$ cat src/rtl/cmplx_pkg.sv
// Shared types for the complex multiplier front end: operand word and loader states.
package cmplx_pkg;

  localparam int WORD_SIZE = 8;

  typedef logic [WORD_SIZE-1:0] word_t;

  typedef enum logic [2:0] {
    LD_RE_A,
    LD_IM_A,
    LD_RE_Q,
    LD_IM_Q,
    PRESENT
  } loader_state_t;

endpackage

$ cat src/rtl/switch_debouncer.sv
// Synchronises a bouncy switch, debounces its level and emits a one-cycle pulse
// on each debounced 0->1 transition.
module switch_debouncer #(
  parameter int DEBOUNCE_CYCLES = 500000
) (
  input  logic clk,
  input  logic reset,
  input  logic sw,
  output logic rise
);

  localparam int CNT_W = $clog2(DEBOUNCE_CYCLES + 1);
  localparam logic [CNT_W-1:0] CNT_MAX = CNT_W'(DEBOUNCE_CYCLES);

  logic             sync_p0;
  logic             sync_p1;
  logic             level;
  logic [CNT_W-1:0] cnt;

  // p0/p1: two-flop synchroniser on the raw switch
  always_ff @(posedge clk or posedge reset) begin
    if (reset) begin
      sync_p0 <= 1'b0;
      sync_p1 <= 1'b0;
    end else begin
      sync_p0 <= sw;
      sync_p1 <= sync_p0;
    end
  end

  // Level changes only after the synced input has disagreed for CNT_MAX counts;
  // rise is registered alongside the level flip so it lines up with the new level.
  always_ff @(posedge clk or posedge reset) begin
    if (reset) begin
      level <= 1'b0;
      cnt   <= '0;
      rise  <= 1'b0;
    end else begin
      rise <= 1'b0;
      if (sync_p1 == level) begin
        cnt <= '0;
      end else if (cnt == CNT_MAX) begin
        level <= ~level;
        cnt   <= '0;
        rise  <= ~level;
      end else begin
        cnt <= cnt + CNT_W'(1);
      end
    end
  end

endmodule

$ cat src/rtl/operand_loader.sv
// Collects four operand words from the data switches, one per debounced handshake
// press, and presents the complete set to the multiplier core on valid/ready.
module operand_loader
  import cmplx_pkg::*;
#(
  parameter int WORD_W          = WORD_SIZE,
  parameter int DEBOUNCE_CYCLES = 500000
) (
  input  logic              clk,
  input  logic              reset,
  input  logic              handshake_sw,
  input  logic [WORD_W-1:0] data_sw,
  output logic [WORD_W-1:0] re_a,
  output logic [WORD_W-1:0] im_a,
  output logic [WORD_W-1:0] re_q,
  output logic [WORD_W-1:0] im_q,
  output logic              out_valid,
  input  logic              out_ready,
  output logic [1:0]        word_idx,
  output logic              overrun
);

  logic              accept;
  logic [WORD_W-1:0] data_p0;
  logic [WORD_W-1:0] data_p1;
  loader_state_t     state;

  switch_debouncer #(
    .DEBOUNCE_CYCLES(DEBOUNCE_CYCLES)
  ) u_hs_debounce (
    .clk   (clk),
    .reset (reset),
    .sw    (handshake_sw),
    .rise  (accept)
  );

  // p0/p1: two-flop synchroniser on every data switch bit
  always_ff @(posedge clk or posedge reset) begin
    if (reset) begin
      data_p0 <= '0;
      data_p1 <= '0;
    end else begin
      data_p0 <= data_sw;
      data_p1 <= data_p0;
    end
  end

  // Loader FSM: outputs are registered and move together with the state.
  always_ff @(posedge clk or posedge reset) begin
    if (reset) begin
      state     <= LD_RE_A;
      re_a      <= '0;
      im_a      <= '0;
      re_q      <= '0;
      im_q      <= '0;
      out_valid <= 1'b0;
      word_idx  <= 2'd0;
      overrun   <= 1'b0;
    end else begin
      case (state)
        LD_RE_A: if (accept) begin
          re_a     <= data_p1;
          state    <= LD_IM_A;
          word_idx <= 2'd1;
        end
        LD_IM_A: if (accept) begin
          im_a     <= data_p1;
          state    <= LD_RE_Q;
          word_idx <= 2'd2;
        end
        LD_RE_Q: if (accept) begin
          re_q     <= data_p1;
          state    <= LD_IM_Q;
          word_idx <= 2'd3;
        end
        LD_IM_Q: if (accept) begin
          im_q      <= data_p1;
          state     <= PRESENT;
          out_valid <= 1'b1;
        end
        PRESENT: begin
          // A press here has nowhere to go; remember it rather than losing it silently.
          if (accept) overrun <= 1'b1;
          if (out_ready) begin
            state     <= LD_RE_A;
            out_valid <= 1'b0;
            word_idx  <= 2'd0;
          end
        end
        default: begin
          state     <= LD_RE_A;
          out_valid <= 1'b0;
          word_idx  <= 2'd0;
        end
      endcase
    end
  end

endmodule
$ cat config.mk
export PLATFORM = ihp-sg13g2
export DESIGN_NAME = operand_loader
export DESIGN_NICKNAME = d
export VERILOG_FILES = /design/src/rtl/cmplx_pkg.sv /design/src/rtl/switch_debouncer.sv /design/src/rtl/operand_loader.sv
export SDC_FILE = /design/constraint.sdc
export NUM_CORES = 1
export LEC_CHECK = 0
export BUFFER_PORTS_ARGS = -buffer_cell sg13g2_buf_2
export CORE_ASPECT_RATIO = 0.5
export CORE_MARGIN = 24
export CORE_UTILIZATION = 32
export DETAILED_ROUTE_END_ITERATION = 8
export PLACE_DENSITY = 0.53
export SYNTH_ARGS = -nofsm -noshare
export SYNTH_HDL_FRONTEND = slang
export SYNTH_SLANG_ARGS = --single-unit
$ cat constraint.sdc
create_clock -name clk -period 2.5 [get_ports clk]
set_input_delay 0.5 -clock clk [delete_from_list [all_inputs] [get_ports clk]]
set_output_delay 0.5 -clock clk [all_outputs]
set_load 0.05 [all_outputs]
==> impl_metrics.csv, run 1 <==
group,metric,value,unit
power,power_leakage,683,nW
sta,hold_violations,0,
die,dieHeight,142,um
global_route,gr-total-overflow,0,
synth,synth_area_leaders,"dfrbpq_1 (67%), mux2_1 (11%), nor2_1 (2.4%)",
placement,io_buffers,47,
synth,yosysMostFrequentCell,"dfrbpq_1",
clock_tree,path_clk_slew,30,ps
setup_path,crit_fanout,8,
drt,drt_iter0_drc,64,
sta,drv_fanout,1,
sta,worst_pin_slew,517,ps
status,violations,"fanout limit",
drt,routed-wl-metal4,93,um
drt,vias,1965,
clock_tree,clk_latency,290,ps
setup_path,worst_path_dominant_cell_family,"simple AND/OR/NAND/NOR gates",
drt,viasPerCell,6.28,
synth,synth_warnings,1,
setup_path,rrSetupSlack,1160,ps
sta,fin_skew,8.59,ps
drt,ant_nets,0,
die,io_pins,48,
run,cap_violations,0,
setup_path,startpoint_type,"register",
die,die_x,236,um
hold_path,holdCritPathClass,"reg -> reg",
cells_and_area,syn_to_final_growth,21.5,%
synth,yosys.area.top_type,"dfrbpq_1",
sta,slew_headroom,79.4,%
synth,synth_flop_cell,"dfrbpq_1",
sta,rsz0062_at_grt,"no",
sta,tns,0,ps
synth,syn_inst,237,
setup_path,cp.arrival,1510,ps
clock_tree,cts-resized-gates,0,
drt,post_drt_wl_per_cell,30.6,um
setup_path,critPathRequiredTime,2670,ps
drt,drt-total-wl,9570,um
sta,final-setup-viol-count,0,
drt,metal3_wirelength,3970,um
die,taps,0,
global_route,grt_max_degree,17,
global_route,grt_usage,4.04,%
synth,syn_area,0.00568,mm^2
placement,preCtsSetupSlack,1130,ps
clock_tree,cts_tree,"done",
placement,gp_congestion,0.462,
clock_tree,clockBufferDepth,2,
power,vdd_drop_max,7.18,mV
sta,period_needed,1340,ps
cells_and_area,antenna_cells,0,
setup_path,cp.buffers_inverters,0,
global_route,antenna_found_initial,0,
clock_tree,cts_root_buf,"buf_8",
drt,dr.max_layer_used,"Metal4",
cells_and_area,finalNetCount,325,
clock_tree,cts_max_level,4,
global_route,grt_pass1_vias,2129,
clock_tree,cts.sinks,78,
setup_path,end_kind,"register",
synth,synth.avg_cell_area,24.0,um^2
clock_tree,hold_buffers,0,
sta,drv_slew,0,
drt,routedLengthmetal2,5510,um
setup_path,crit_chain,"nor2b_1 -> nand3b_1 -> mux2_1",
die,dieArea,0.0336,mm^2
sta,min_period_over_period,53.8,%
drt,first_pass_iters,4,
synth,synth_top_area_share,67.3,%
synth,syn-num-nets,249,
synth,ys_ff_latch,78,
cells_and_area,drive_above_1_share,21.7,%
synth,synthTopCellsByCount,"dfrbpq_1 (78), mux2_1 (33), nor2_1 (19)",
status,status,"complete, but fails checks",
die,rows,24,
drt,drc,0,
die,core_area,0.0171,mm^2
power,p_per_area,447,mW/mm^2
global_route,grt_pass1_wl,14900,um
clock_tree,cts-buffers-inserted,17,
cells_and_area,utilization,40.4,%
sta,max_freq,744,MHz
synth,ys_seq_area_share,67.3,%
cells_and_area,fillerInstances,1010,
die,start_util,33.3,%
synth,ys_types,31,
setup_path,critPathMaxStageDelay,500,ps
clock_tree,cts_setup_buffers,0,
setup_path,cp_slowest_cell,"nand3b_1",
placement,dp_hpwl,7120,um
sta,fin_ws,1160,ps
setup_path,path_class,"reg -> reg",
[logic make-up after synthesis]
family	Yosys count	share of synthesized area (%)
flops	78	67.3
simple gates	77	12.9
mux	33	10.5
compound gates	18	2.91
xor+xnor	16	4.09
buf+inv	15	2.30
[where the power goes]
| part | internal (mW) | switching (mW) | total [mW] |
|---|---|---|---|
| combinational | 0.0118 | 0.0238 | 0.0356 |
| clock | 0.958 | 0.389 | 1.35 |
| sequential | 1.69 | 0.00889 | 1.70 |
[stage by stage]
| step | cells | total power [mW] | hold slack [ps] | cell area, um^2 |
|---|---|---|---|---|
| finish | 313 | 3.08 | 190 | 6900 |
| global route | 313 | 3.17 | 192 | 6900 |
| CTS | 313 | 3.11 | 187 | 6900 |
| detailed placement | 294 | 1.75 | 184 | 6140 |
| global placement | 294 | 1.75 | 184 | 6140 |
| floorplan | 237 | 1.73 | 184 | 5680 |
[worst paths after layout]
path	start	endpoint	cells after the start
max	u_hs_debounce.rise	im_a[3]	3
min	data_p0[7]	data_p1[7]	0
max reg2reg	u_hs_debounce.rise	im_a[3]	3
min reg2reg	data_p0[7]	data_p1[7]	0
max in group asynchronous	reset	u_hs_debounce.cnt[16]	4
min in group asynchronous	reset	data_p0[3]	2
[sequential cells by signal (all words and copies together), names as in the netlist, 2 cells and up]
name and count:
data_p0 8, data_p1 8, im_a 8, im_q 8
re_a 8, re_q 8, state 3, u_hs_debounce.cnt 19
word_idx 2
[routing by layer]
| layer | vias to the layer above | GRT usage, % |
|---|---|---|
| Metal5 | - | 0 |
| Metal4 | 0 | 0 |
| Metal3 | 21 | 6.18 |
| Metal2 | 903 | 10.5 |
| Metal1 | 1041 | - |
[layout make-up]
class                           instances  area, um^2  area share [%]
Timing Repair Buffer                   64         550            7.96
Clock inverter                          2        10.9           0.158
Sequential cell                        78        3820            55.3
Multi-Input combinational cell        144        1730            25.0
Inverter                                8        43.5           0.631
Clock buffer                           17         749            10.9
[layout by cell type, fill, tap and decap left out, drive strengths merged]
| cell type | count |
|---|---|
| xor2 | 9 |
| nand2b | 5 |
| nor2b | 3 |
| or3 | 5 |
| and2 | 5 |
| or2 | 3 |
| nor4 | 4 |
| xnor2 | 7 |
| mux2 | 33 |
| o21ai | 10 |
| inv | 10 |
| or4 | 1 |
| a21oi | 7 |
| nand4 | 7 |
| buf | 81 |
| dfrbpq | 78 |
| and4 | 3 |
| a22oi | 1 |
| nor3 | 1 |
| nand3 | 8 |
| nor2 | 20 |
| nand2 | 8 |
| and3 | 2 |
| nand3b | 2 |
(Power assumes the default switching activity.)
==> inputs of run 2 (changes only) <==
Settings changed: PLACE_DENSITY 0.53 to 0.55.
Clock period 2.5 ns to 1.1 ns, I/O delays scaled along.
==> run 2 against run 1 <==
Compared with the run above:
- the run still ends with fanout limit unresolved
- maximum frequency grew 28%
- utilization grew 1.7 points
- clock-buffer cell count unchanged
- largest power group unchanged
- critical endpoint is now u_hs_debounce.cnt[14]
- non-clock buffer count rose by 22
- final area grew 4.2%
- setup slack got worse by 1100 ps
- sequential power up 130%
- largest cell class unchanged
- global-route usage is essentially flat
- clock power rose by 130%
==> impl_metrics.csv, run 2 (synthesis results as in run 1) <==
group,metric,value,unit
drt,drt_iter0_drc,74,
setup_path,path_class,"reg -> reg",
die,start_util,33.3,%
global_route,grt_usage,4.01,%
cells_and_area,register_area,0.00383,mm^2
die,dieHeight,142,um
sta,tns,0,ps
sta,worst_pin_slew,243,ps
sta,rsz0062_at_grt,"no",
setup_path,startpoint_type,"register",
placement,dp_hpwl,7200,um
setup_path,rrSetupSlack,50,ps
die,dieArea,0.0336,mm^2
die,core_area,0.0171,mm^2
die,io_pins,48,
run,cap_violations,0,
setup_path,cp-startpoint,"u_hs_debounce.cnt[3]",
die,rows,24,
sta,fin_ws,49.5,ps
status,violations,"fanout limit",
clock_tree,cts_root_buf,"buf_8",
hold_path,holdCritPathClass,"in -> reg",
setup_path,critPathRequiredTime,1260,ps
setup_path,crit_fanout,5,
cells_and_area,final_common_cell,"dfrbpq_1",
global_route,grt_max_degree,17,
setup_path,crit_path_end,"u_hs_debounce.cnt[14]",
drt,post_drt_wl_per_cell,29.1,um
placement,io_buffers,47,
sta,hold_violations,0,
global_route,antenna_found_initial,0,
drt,drc,0,
die,die_x,236,um
power,vdd_drop_max,12.3,mV
sta,max_freq,952,MHz
drt,ant_nets,0,
sta,drv_slew,0,
setup_path,rr_startpoint,"u_hs_debounce.cnt[3]",
sta,fin_skew,9.38,ps
clock_tree,clockBufferDepth,2,
global_route,grt_pass1_vias,2147,
cells_and_area,fillerInstances,981,
drt,first_pass_iters,4,
cells_and_area,mostFrequentLayoutCells,"dfrbpq_1 (74), buf_2 (55), mux2_1 (33)",
setup_path,r2r_cells,4,
die,taps,0,
status,status,"complete, but fails checks",
power,power_leakage,673,nW
sta,period_needed,1050,ps
placement,dp_cells,310,
sta,min_period_over_period,95.5,%
global_route,gr-total-overflow,0,
drt,vias,2058,
sta,slew_headroom,90.3,%
clock_tree,cts_tree,"done",
sta,final-setup-viol-count,0,
setup_path,rr_endpoint,"u_hs_debounce.cnt[14]",
clock_tree,path_clk_slew,30,ps
cells_and_area,syn_to_final_growth,26.6,%
drt,viasPerCell,6.14,
cells_and_area,drive_above_1_share,25.7,%
clock_tree,cts_max_level,4,
power,power.total,7.05,mW
cells_and_area,largest_reg_flops,19,
clock_tree,cts-buffers-inserted,17,
sta,drv_fanout,1,
cells_and_area,multi_input_area,0.00173,mm^2
power,p_per_area,980,mW/mm^2
placement,gp_congestion,0.468,
cells_and_area,finalNonFillerCells,335,
cells_and_area,finalNetCount,347,
cells_and_area,top_register,"u_hs_debounce.cnt",
drt,drt-total-wl,9750,um
clock_tree,cts.sinks,78,
clock_tree,clk_latency,290,ps
placement,preCtsSetupSlack,30.2,ps
setup_path,cp.arrival,1210,ps
cells_and_area,antenna_cells,0,
global_route,grt_pass1_wl,14700,um
setup_path,end_kind,"register",
## run 2: worst min path at each step
stage	start	end	slack [ps]	cells after the start
after floorplan	data_p0[0]	data_p1[0]	180	0
after global placement	u_hs_debounce.sync_p0	u_hs_debounce.sync_p1	180	0
after detailed placement	data_p0[6]	data_p1[6]	180	0
after CTS	handshake_sw	u_hs_debounce.sync_p0	1	1
after global routing	data_sw[7]	data_p0[7]	6	1
final	data_sw[7]	data_p0[7]	20	1
## run 2: critical path, stage by stage, from the launching register on
cell and delay [ps]:
dfrbpq_1 210, and4_2 230, nand4_1 230, or3_1 180, a21oi_1 80
## run 2: what timing repair did
| action | 4_1_cts | 5_1_grt |
|---|---|---|
| hold endpoints to repair | 1 | 5 |
| resized for setup | 0 | 7 |
| setup buffers | 0 | 0 |
| hold buffers | 1 | 5 |
| endpoints found under the setup margin | 0 | 10 |
## run 2: per-layer routing
layer	share of wire, %	GRT usage (%)	routed length, um
Metal2	58	10.8	5650
Metal3	40	5.81	3930
Metal4	1.7	0	164
Metal5	0	0	0
## run 2: layout make-up
class,instances,area share (%)
Multi-Input combinational cell,144,24.1
Timing Repair Buffer,86,11.4
Clock buffer,17,10.4
Sequential cell,78,53.2
Clock inverter,2,0.151
Inverter,8,0.681
## run 2: power by group
| group | total (mW) | switching, mW | internal [mW] |
|---|---|---|---|
| Clock | 3.08 | 0.897 | 2.18 |
| Sequential | 3.86 | 0.0178 | 3.84 |
| Combinational | 0.109 | 0.0597 | 0.0488 |
## run 2: through the flow
stage / hold slack, ps / instance area (um^2) / util, %
after floorplan: 184 / 5690 / -
after global placement: 184 / 6320 / 37.0
after detailed placement: 184 / 6320 / 37.0
after CTS: 1.14 / 7090 / 41.6
after global routing: 6.07 / 7190 / 42.1
final: 20.2 / 7190 / 42.1
==> inputs of run 3 (changes only) <==
Settings changed: GPL_TIMING_DRIVEN set to 0.
==> run 3 against run 2 <==
Compared with the run above:
- the flow still finishes with violations (fanout limit)
- utilization increased by 0.30 points
- flip-flop and latch count did not move
- setup slack got worse by 25 ps
- largest cell class unchanged
- first-iteration DRC count grew 53%
- wire length grew 2.5%
- maximum frequency fell by 2.3%
- register-to-register slack got worse by 20 ps
==> impl_metrics.csv, run 3 (synthesis results as in run 1) <==
group,metric,value,unit
die,rows,24,
sta,hold_violations,0,
clock_tree,cts_root_buf,"buf_8",
power,vdd_drop_max,7.21,mV
setup_path,worst_path_dominant_cell_family,"simple AND/OR/NAND/NOR gates",
drt,drc,0,
drt,viasPerCell,6.08,
clock_tree,cts.sinks,78,
cells_and_area,largest_reg_flops,19,
placement,preCtsSetupSlack,-252,ps
power,power.total,7.02,mW
cells_and_area,antenna_cells,0,
global_route,grt_max_degree,17,
global_route,grt_usage,4.08,%
cells_and_area,finalNetCount,346,
clock_tree,clockBufferDepth,2,
drt,metal3_wirelength,4030,um
drt,first_pass_iters,4,
setup_path,cp.buffers_inverters,3,
run,cap_violations,0,
cells_and_area,fillerInstances,990,
cells_and_area,syn_to_final_growth,27.5,%
status,violations,"fanout limit",
hold_path,holdCritPathClass,"in -> reg",
drt,post_drt_wl_per_cell,29.9,um
setup_path,startpoint_type,"register",
die,die_x,236,um
clock_tree,cts_max_level,4,
setup_path,critPathMaxStageDelay,190,ps
placement,dp_hpwl,7110,um
global_route,antenna_found_initial,0,
setup_path,cp_slowest_cell,"and4_1",
setup_path,critPathRequiredTime,1260,ps
drt,routed-wl-metal4,38,um
die,taps,0,
sta,slew_headroom,90.6,%
setup_path,cp.arrival,1240,ps
sta,worst_pin_slew,236,ps
global_route,grt_pass1_wl,15300,um
clock_tree,cts_tree,"done",
sta,period_needed,1080,ps
die,dieArea,0.0336,mm^2
sta,drv_fanout,1,
die,start_util,33.3,%
cells_and_area,design_area,0.00724,mm^2
status,status,"complete, but fails checks",
cells_and_area,drive_above_1_share,28.4,%
sta,min_period_over_period,97.8,%
die,core_area,0.0171,mm^2
sta,max_freq,930,MHz
clock_tree,cts-buffers-inserted,17,
placement,placed_cell_area,0.00624,mm^2
sta,rsz0062_at_grt,"yes",
cells_and_area,mostFrequentLayoutCells,"dfrbpq_1 (73), buf_2 (56), mux2_1 (33)",
clock_tree,path_clk_slew,30,ps
cells_and_area,top_register,"u_hs_debounce.cnt",
cells_and_area,final_common_cell,"dfrbpq_1",
clock_tree,clk_latency,290,ps
drt,routedLengthmetal2,5920,um
die,io_pins,48,
die,dieHeight,142,um
sta,final-setup-viol-count,0,
sta,fin_ws,24.7,ps
setup_path,end_kind,"register",
sta,drv_slew,0,
drt,ant_nets,0,
drt,drt-total-wl,9990,um
drt,drt_iter0_drc,113,
global_route,grt_pass1_vias,2195,
power,p_per_area,969,mW/mm^2
global_route,gr-total-overflow,0,
sta,fin_skew,8.79,ps
drt,vias,2030,
setup_path,crit_fanout,7,
placement,io_buffers,47,
placement,gp_congestion,0.469,
power,power_leakage,670,nW
setup_path,crit_chain,"and4_1 -> buf_8 -> buf_16 -> nand4_1 -> buf_4 -> or3_1 -> a21oi_2",
setup_path,path_class,"reg -> reg",
## run 3: changes by cell type in the layout (fill, tap and decap cells not counted), moves of 3 or more
cell	change
a21oi_1	-3
a21oi_2	+3
buf_1	-4
buf_4	+4
dlygate4sd3_1	-3
## run 3: final cells by class
class	count	area (um^2)	area share [%]
multi-input combinational	144	1750	24.2
sequential	78	3830	52.9
buffer	7	92.5	1.28
inverter	8	49.0	0.677
clock buffer	17	749	10.3
clock inverter	2	10.9	0.150
timing repair buffer	78	760	10.5
## run 3: what timing repair did
item / 4_1_cts / 5_1_grt
resized for setup: 10 / 10
setup buffers: 7 / 4
hold buffers: 0 / 3
hold endpoints to repair: 0 / 3
setup endpoints to repair: 28 / 35
pin swaps: 4 / 7
## run 3: worst paths after layout
kind,cells past startpoint,to,slack [ps],from
worst min-delay path,1,u_hs_debounce.sync_p0,20,handshake_sw
worst max register to register,7,u_hs_debounce.cnt[16],20,u_hs_debounce.cnt[2]
worst max-delay path,7,u_hs_debounce.cnt[16],20,u_hs_debounce.cnt[2]
min in group asynchronous,4,im_q[1],510,reset
max in group asynchronous,6,im_q[7],150,reset
worst min register to register,0,data_p1[1],190,data_p0[1]
## run 3: worst register-to-register path, delay by kind of cell (launching register included)
family,cells,stage delay (ps)
buffers and inverters,3,270
and+or+nand+nor,3,420
AOI/OAI and AO/OA,1,70
DFF,1,180
## run 3: through the flow
step / hold WS, ps / setup TNS, ps / instances / util [%]
after floorplan: 184 / 0 / 237 / -
after global placement: 184 / -730 / 284 / 35.8
after detailed placement: 184 / -7070 / 301 / 36.5
after CTS: 3.34 / 0 / 327 / 41.6
after global routing: 0.344 / -224 / 334 / 42.4
final: 17.3 / 0 / 334 / 42.4
## run 3: power by group
| part | internal (mW) | switching [mW] | total (mW) |
|---|---|---|---|
| logic | 0.0384 | 0.0647 | 0.103 |
| registers | 3.85 | 0.0145 | 3.86 |
| clock network | 2.18 | 0.878 | 3.06 |
## run 3: routing by layer
layer	GRT usage [%]	up-vias	share of wire [%]
Metal1	-	1080	-
Metal2	10.8	936	59
Metal3	6.11	14	40
Metal4	0	0	0.38
Metal5	0	-	0
